--- config.mk ---
export PLATFORM = asap7
export DESIGN_NAME = rst_seq
export DESIGN_NICKNAME = d
export VERILOG_FILES = /design/src/rtl/rst_seq_pkg.sv /design/src/rtl/rst_sync.sv /design/src/rtl/rst_seq.sv
export SDC_FILE = /design/constraint.sdc
export NUM_CORES = 1
export LEC_CHECK = 0
export BUFFER_PORTS_ARGS = -buffer_cell BUFx3_ASAP7_75t_R
export CAP_MARGIN = 20
export CORE_AREA = 1.2 1.2 6.7 9.6
export CORNER = TC
export CTS_CLUSTER_DIAMETER = 20
export DETAILED_ROUTE_END_ITERATION = 10
export DIE_AREA = 0 0 7.9 10.8
export GPL_TIMING_DRIVEN = 0
export PLACE_DENSITY = 0.43
export SKIP_CTS_REPAIR_TIMING = 1
export SYNTH_ARGS = -nofsm -noshare
export SYNTH_HDL_FRONTEND = slang
export SYNTH_SLANG_ARGS = --single-unit
--- constraint.sdc ---
# times in ps, capacitances in fF
create_clock -name Clk -period 530 [get_ports Clk]
set_clock_uncertainty 20 [all_clocks]
set_input_delay 79.5 -clock Clk [delete_from_list [all_inputs] [get_ports Clk]]
set_output_delay 79.5 -clock Clk [all_outputs]
set_load 10 [all_outputs]
--- src/rtl/rst_seq_pkg.sv ---
// Shared definitions for the reset sequencer: FSM encoding, default
// parameter values and the counter width helper.
package rst_seq_pkg;

    typedef enum logic [1:0] {
        ST_HOLD  = 2'd0,
        ST_STAGE = 2'd1,
        ST_DONE  = 2'd2
    } state_t;

    localparam int DEF_SYNC_STAGES = 2;
    localparam int DEF_HOLD_CYCLES = 16;
    localparam int DEF_NUM_OUT     = 3;
    localparam int DEF_STAGE_GAP   = 4;

    // Wide enough to hold the larger of the hold count and the stage gap.
    function automatic int cnt_width(input int hold_cycles, input int stage_gap);
        int top;
        top = (hold_cycles > stage_gap) ? hold_cycles : stage_gap;
        return $clog2(top + 1);
    endfunction

endpackage

--- src/rtl/rst_sync.sv ---
// Async-assert / sync-deassert reset synchronizer of SYNC_STAGES flops.
// sync_pre_n is the D input of the last flop (one edge ahead of sync_rst_n).
module rst_sync #(
    parameter int SYNC_STAGES = 2
) (
    input  logic clk,
    input  logic rst_n,
    output logic sync_rst_n,
    output logic sync_pre_n
);

    logic [SYNC_STAGES-1:0] chain_q;

    always_ff @(posedge clk or negedge rst_n) begin
        if (!rst_n) begin
            chain_q <= '0;
        end else begin
            chain_q <= {chain_q[SYNC_STAGES-2:0], 1'b1};
        end
    end

    assign sync_rst_n = chain_q[SYNC_STAGES-1];
    assign sync_pre_n = chain_q[SYNC_STAGES-2];

endmodule

--- src/rtl/rst_seq.sv ---
// Reset sequencer: synchronizes Rst_n, holds for HOLD_CYCLES, then releases
// Rst_out_n bits in index order STAGE_GAP apart. Option RST_SEQ_SW_RST_EN adds Sw_rst_req.
module rst_seq
    import rst_seq_pkg::*;
#(
    parameter int SYNC_STAGES = DEF_SYNC_STAGES,
    parameter int HOLD_CYCLES = DEF_HOLD_CYCLES,
    parameter int NUM_OUT     = DEF_NUM_OUT,
    parameter int STAGE_GAP   = DEF_STAGE_GAP
) (
    input  logic               Clk,
    input  logic               Rst_n,
`ifdef RST_SEQ_SW_RST_EN
    input  logic               Sw_rst_req,
`endif
    output logic [NUM_OUT-1:0] Rst_out_n,
    output logic               Rst_done
);

    localparam int CNT_W = cnt_width(HOLD_CYCLES, STAGE_GAP);
    localparam int IDX_W = $clog2(NUM_OUT + 1);

    localparam logic [CNT_W-1:0] HOLD_LAST = CNT_W'(HOLD_CYCLES);
    localparam logic [CNT_W-1:0] GAP_LAST  = CNT_W'(STAGE_GAP - 1);
    localparam logic [IDX_W-1:0] IDX_LAST  = IDX_W'(NUM_OUT - 1);

    logic               sync_rst_n;
    logic               sync_pre_n;
    logic               hold_run;
    state_t             state_q, state_d;
    logic [CNT_W-1:0]   cnt_q, cnt_d;
    logic [IDX_W-1:0]   idx_q, idx_d;
    logic [NUM_OUT-1:0] out_q, out_d;
    logic               done_q, done_d;

    rst_sync #(
        .SYNC_STAGES(SYNC_STAGES)
    ) u_sync (
        .clk       (Clk),
        .rst_n     (Rst_n),
        .sync_rst_n(sync_rst_n),
        .sync_pre_n(sync_pre_n)
    );

    // The hold window opens on the edge where sync_rst_n rises, so that
    // HOLD_CYCLES=0 releases bit 0 on that same edge.
    assign hold_run = sync_pre_n | sync_rst_n;

    always_ff @(posedge Clk or negedge Rst_n) begin
        if (!Rst_n) begin
            state_q <= ST_HOLD;
            cnt_q   <= '0;
            idx_q   <= '0;
            out_q   <= '0;
            done_q  <= 1'b0;
        end else begin
            state_q <= state_d;
            cnt_q   <= cnt_d;
            idx_q   <= idx_d;
            out_q   <= out_d;
            done_q  <= done_d;
        end
    end

    always_comb begin
        state_d = state_q;
        cnt_d   = cnt_q;
        idx_d   = idx_q;
        out_d   = out_q;
        done_d  = 1'b0;
        unique case (state_q)
            ST_HOLD: begin
                if (hold_run) begin
                    if (cnt_q == HOLD_LAST) begin
                        out_d[0] = 1'b1;
                        cnt_d    = '0;
                        idx_d    = IDX_W'(1);
                        state_d  = (NUM_OUT == 1) ? ST_DONE : ST_STAGE;
                    end else begin
                        cnt_d = cnt_q + 1'b1;
                    end
                end
            end
            ST_STAGE: begin
                if (cnt_q == GAP_LAST) begin
                    // Shift in a one: released bits stay released, order is by index.
                    out_d = (out_q << 1) | NUM_OUT'(1);
                    cnt_d = '0;
                    if (idx_q == IDX_LAST) begin
                        state_d = ST_DONE;
                    end else begin
                        idx_d = idx_q + 1'b1;
                    end
                end else begin
                    cnt_d = cnt_q + 1'b1;
                end
            end
            ST_DONE: begin
                done_d = 1'b1;
`ifdef RST_SEQ_SW_RST_EN
                // Synchronizer stays released, so re-release is HOLD_CYCLES+1 edges out.
                if (Sw_rst_req) begin
                    state_d = ST_HOLD;
                    cnt_d   = '0;
                    idx_d   = '0;
                    out_d   = '0;
                    done_d  = 1'b0;
                end
`endif
            end
            default: begin
                state_d = ST_HOLD;
            end
        endcase
    end

    assign Rst_out_n = out_q;
    assign Rst_done  = done_q;

endmodule
* Word level (Yosys, flattened, before mapping)
Cells that the tools add are included.
** Storage, ports and cells
- Flip-flop bits (word level) :: 15
- Bits of input ports :: 2
- Output and inout port bits :: 4
- Logic and storage cells :: 45
** Cells by class
- $add $sub $neg :: 2
- Equal/unequal tests :: 10
- Muxes and demuxes :: 17
- Bitwise operators :: 2
- Reduce and logical (&&, ||, !) cells :: 7
** Operator list (count)
- 5-bit 2-to-1 mux :: 3
- 2-bit 2-to-1 mux :: 6
- 2-bit inequality test (second input constant) :: 5
- 5-bit one-hot mux with 2 select lines :: 1
- 5-bit AND reduction :: 2
- 2-bit one-hot mux with 3 select lines :: 1
- 5-bit by 1-bit adder with 5-bit output (second input constant) :: 1
- 5-bit by 2-bit == test with 1-bit output (second input constant) :: 1
- 5-bit == test (second input constant) :: 1
- 2-bit == test (second input constant) :: 2
- 1-bit 2-to-1 mux :: 4
- 2-bit one-hot mux with 2 select lines :: 1
- 2-bit AND reduction :: 2
- 4-bit AND reduction :: 1
- 2-bit by 1-bit adder with 2-bit output (second input constant) :: 1
- 2-bit by 1-bit == test with 1-bit output (second input constant) :: 1
- 2-bit zero test :: 1
- 1-bit one-hot mux with 2 select lines :: 1
- 2-bit nonzero test :: 1
- 1-bit NOT :: 1
- 1-bit bitwise OR :: 1

* Logic depth before layout (Yosys ltp)
- Depth in word-level cells :: 4
- Mapped depth :: 5
- Gate-level depth less buffers :: 5

* Hierarchy
From an unflattened synthesis, not the netlist that was laid out.
** Second synthesis, totals
- Cells, all modules :: 67
- Area, all modules :: 10.381 µm²
** Modules (own cells, without submodules)
- rst_seq :: times used 1, cells an instance 62, area an instance 9.433 µm², sequential area each 4.928 µm²
- rst_sync :: times used 1, cells an instance 5, area an instance 0.948 µm², sequential area each 0.758 µm²

* Worst setup path after synthesis
OpenSTA, ideal clock, no wires.
- Kind :: register to register
- From :: register cnt_q[0]
- To :: register state_q[0]
- Library setup time :: 18.9 ps
- Arrival time :: 224.1 ps
- Data required time :: 491.1 ps
- Setup slack :: 267.0 ps
- Cell stages (with the launch flop) :: 6
- Path buffers :: 0
- Period minus slack after synthesis :: 263.0 ps
- Cell sequence :: DFFASRHQNx1 -> NOR2x2 -> AND3x1 -> OA21x2 -> AND4x2 -> OA21x2
** Between the ends
- Longest elaborated chain between the ends :: 3
- Elaborated cells between the ends (all ways) :: 5
- Classes of those cells :: 4 x eq/ne; 1 x reduce/logical
** RTL lines
- start, declared :: RTL line rst_seq.sv:31 : logic [CNT_W-1:0] cnt_q, cnt_d;
- start signal, assigned :: RTL line rst_seq.sv:58 : cnt_q <= cnt_d;
- 5-bit by 2-bit == test with 1-bit output or 5-bit == test (tied branches) :: RTL line rst_seq.sv:85, rst_seq.sv:74
- 2-bit inequality test (no source line)
- 5-bit AND reduction (no source line) (*)
- end signal, assigned :: RTL line rst_seq.sv:57 : state_q <= state_d;
- end, declared :: RTL line rst_seq.sv:30 : state_t state_q, state_d;
Mark *: on every way between the ends. The rest lies on a longest branch, timed or not.
A chain may end at the register's enable or synchronous reset.

* Worst setup path after layout
Same ends and word-level chain as after synthesis.

==> flow_summary.yaml <==
finish:
  antenna_cells: 0
  layout.nets: 99
  layout-drive-gt1-share_pct: 28.1
  area_growth_pct: 28.7
logic_synthesis:
  async_flop_share_pct: 100
  yosys.area.top_type: "DFFASRHQNx1"
  synth-xor-area-share_pct: 4.54
  ys.flop_type: "DFFASRHQNx1"
  yosys_warnings: 1
  synth_comb_area_leader: "simple AND/OR/NAND/NOR gates"
  ys_seq_elements: 15
  synth_simple_gate_area_share_pct: 25.4
  synth_cell_type_count: 25
  yosys-top-cells-count: "15 x DFFASRHQNx1, 11 x INVx1, 5 x AND3x1, 5 x NAND2x1, 5 x OA21x2"
  synth_cells: 72
  synth_most_common_cell: "DFFASRHQNx1"
  syn_avg_cell_area_um2: 0.152
  synth_fa_ha_area_share_pct: 0
  yosysTopAreaCellShare_pct: 52.1
  ys_seq_area_share_pct: 52.1
  synthTopCellsByArea: "DFFASRHQNx1 52%, OA21x2 4.7%, INVx1 4.4%, AND3x1 4.0%, NAND2x1 4.0%"
  syn_area_um2: 10.9
  synth_compound_area_share_pct: 12.7
global_route:
  grt_max_degree: 16
  grt.total_usage_pct: 2.91
  grt_pass1_vias: 677
  grt_pass1_wl_um: 306
  overflow: 0
setup_path:
  crit_type: "reg -> reg"
  crit_path_start_kind: "register"
  crit_path_end_kind: "register"
  critical_path_peak_fanout: 6
  worstPathRequired_ps: 536
  rrSetupSlack_ps: 249
  cp.arrival_ps: 288
die:
  dieWidth_um: 7.90
  core-area_um2: 44.2
  die_area_um2: 85.3
  fp.dieH_um: 10.8
  start_util_pct: 24.7
  pin_count: 6
  rows: 30
worst_hold_path:
  hold_class: "in -> async"
route:
  wl_per_cell_um: 1.15
  ant_nets: 0
  routed_wirelength_um: 179
  drcViolationCount: 0
  drt-vias-per-instance: 4.31
  drtIter0Drc: 17
  firstDrtPassIters: 2
  num_vias: 673
sta:
  rsz0062_at_grt: "no"
  hold_viol: 0
  drv_slew: 0
  setup_violations: 0
  max_freq_mhz: 3550
  period_needed_ps: 281
  worst_slew_pin_slew_ps: 65.7
  finalCritPeriodShare_pct: 53.1
  whs_ps: 9.81
  finalSetupTns_ps: 0
  relSlewSlack_pct: 79.5
clock_tree:
  numCtsBuffers: 3
  numClockSinks: 15
  cts_htree_levels: 1
  clock_path_buffers: 2
  worstSkewPairLatency_ps: 43
  cts_root_buf: "BUFx2"
  cts.clk_slew.worst_paths_ps: 28
  cts_tree: "done"
placed_design:
  gp_congestion: 0.448
  port_buffers: 5
  dp_hpwl_um: 141
pwr:
  pwr_density_cell_nw_per_um2: 11300
  ir_drop_uv: 3440
  p_leak_nw: 7.88
run_status:
  status: "finished clean"
job:
  drv_cap: 0
[registers in the layout (all words and copies together), names as in the netlist]
register	count
Rst_done	1
state_q	2
cnt_q	5
u_sync.chain_q	2
idx_q	2
Rst_out_n	3
[stage by stage]
step / setup slack, ps / utilization [%] / cell area, µm² / power (mW) / cells
global route: 241 / 31.8 / 14.1 / 0.165 / 156
detailed placement: 256 / 31.2 / 13.8 / 0.141 / 152
finish: 249 / 31.8 / 14.1 / 0.158 / 156
CTS: 249 / 31.8 / 14.1 / 0.160 / 156
floorplan: 267 / - / 11.6 / 0.129 / 87
global placement: 256 / 31.2 / 13.8 / 0.141 / 152
[area by class of cell]
| cell class | instances | area, µm² |
|---|---|---|
| fillers | 243 | 30.1 |
| clock buffers | 4 | 0.292 |
| tie cells | 16 | 0.700 |
| repair buffers | 5 | 0.437 |
| well taps | 60 | 1.75 |
| multi-input cells | 44 | 4.65 |
| flip-flops and latches | 15 | 5.69 |
| inverters | 12 | 0.539 |
[power by group]
group | switching (mW) | internal [mW] | leakage [nW]
Sequential | 0.0155 | 0.0497 | 2.58
Clock | 0.0107 | 0.00769 | 0.273
Combinational | 0.0412 | 0.0334 | 5.03
[cell usage in the layout, fill, tap and decap left out]
cell type	instances
NOR3x1	1
DFFASRHQNx1	15
BUFx3	5
BUFx2	4
AOI21x1	1
INVx2	1
XOR2x2	1
NAND2x1	5
AND5x1	1
AO32x1	1
AND4x2	2
TIEHIx1	16
AND4x1	2
AND2x2	4
XNOR2x1	1
OA21x2	5
OR4x1	1
AND3x1	5
OAI21x1	2
INVx1	11
AO21x1	3
NOR2x1	1
OR3x1	2
NOR2x2	2
OR2x2	2
AO221x1	1
XNOR2x2	1
[critical path, cell delays in order (launching register included)]
cell and delay, ps:
DFFASRHQNx1 87, NOR2x2 27, AND3x1 28, OA21x2 32, AND4x2 44, OA21x2 26
[routing by layer]
| metal | track usage (%) | up-vias | wire length (µm) |
|---|---|---|---|
| M1 | - | 270 | - |
| M2 | 6.03 | 391 | 69 |
| M5 | 1.29 | 0 | 4 |
| M6 | 0 | 0 | 0 |
| M4 | 0.800 | 4 | 7 |
| M3 | 6.01 | 8 | 98 |
| M7 | 0 | - | 0 |
[logic make-up (layout without fill, tap and decap cells)]
logic type / count (synthesis) / count (layout)
simple gates: 28 / 28
flops: 15 / 15
compound gates: 13 / 13
buf+inv: 12 / 21
xor+xnor: 3 / 3
other cells: 1 / 16
[final timing paths]
path,from,endpoint,depth (start not counted)
worst max-delay path,cnt_q[0],state_q[0],5
worst min-delay path,Rst_n,Rst_out_n[1],1
worst max register to register,cnt_q[0],state_q[0],5
worst min register to register,u_sync.chain_q[0],u_sync.chain_q[1],1
max in group asynchronous,Rst_n,u_sync.chain_q[0],1
min in group Clk,u_sync.chain_q[0],u_sync.chain_q[1],1
Note: power is estimated with default switching activity, not from simulation.
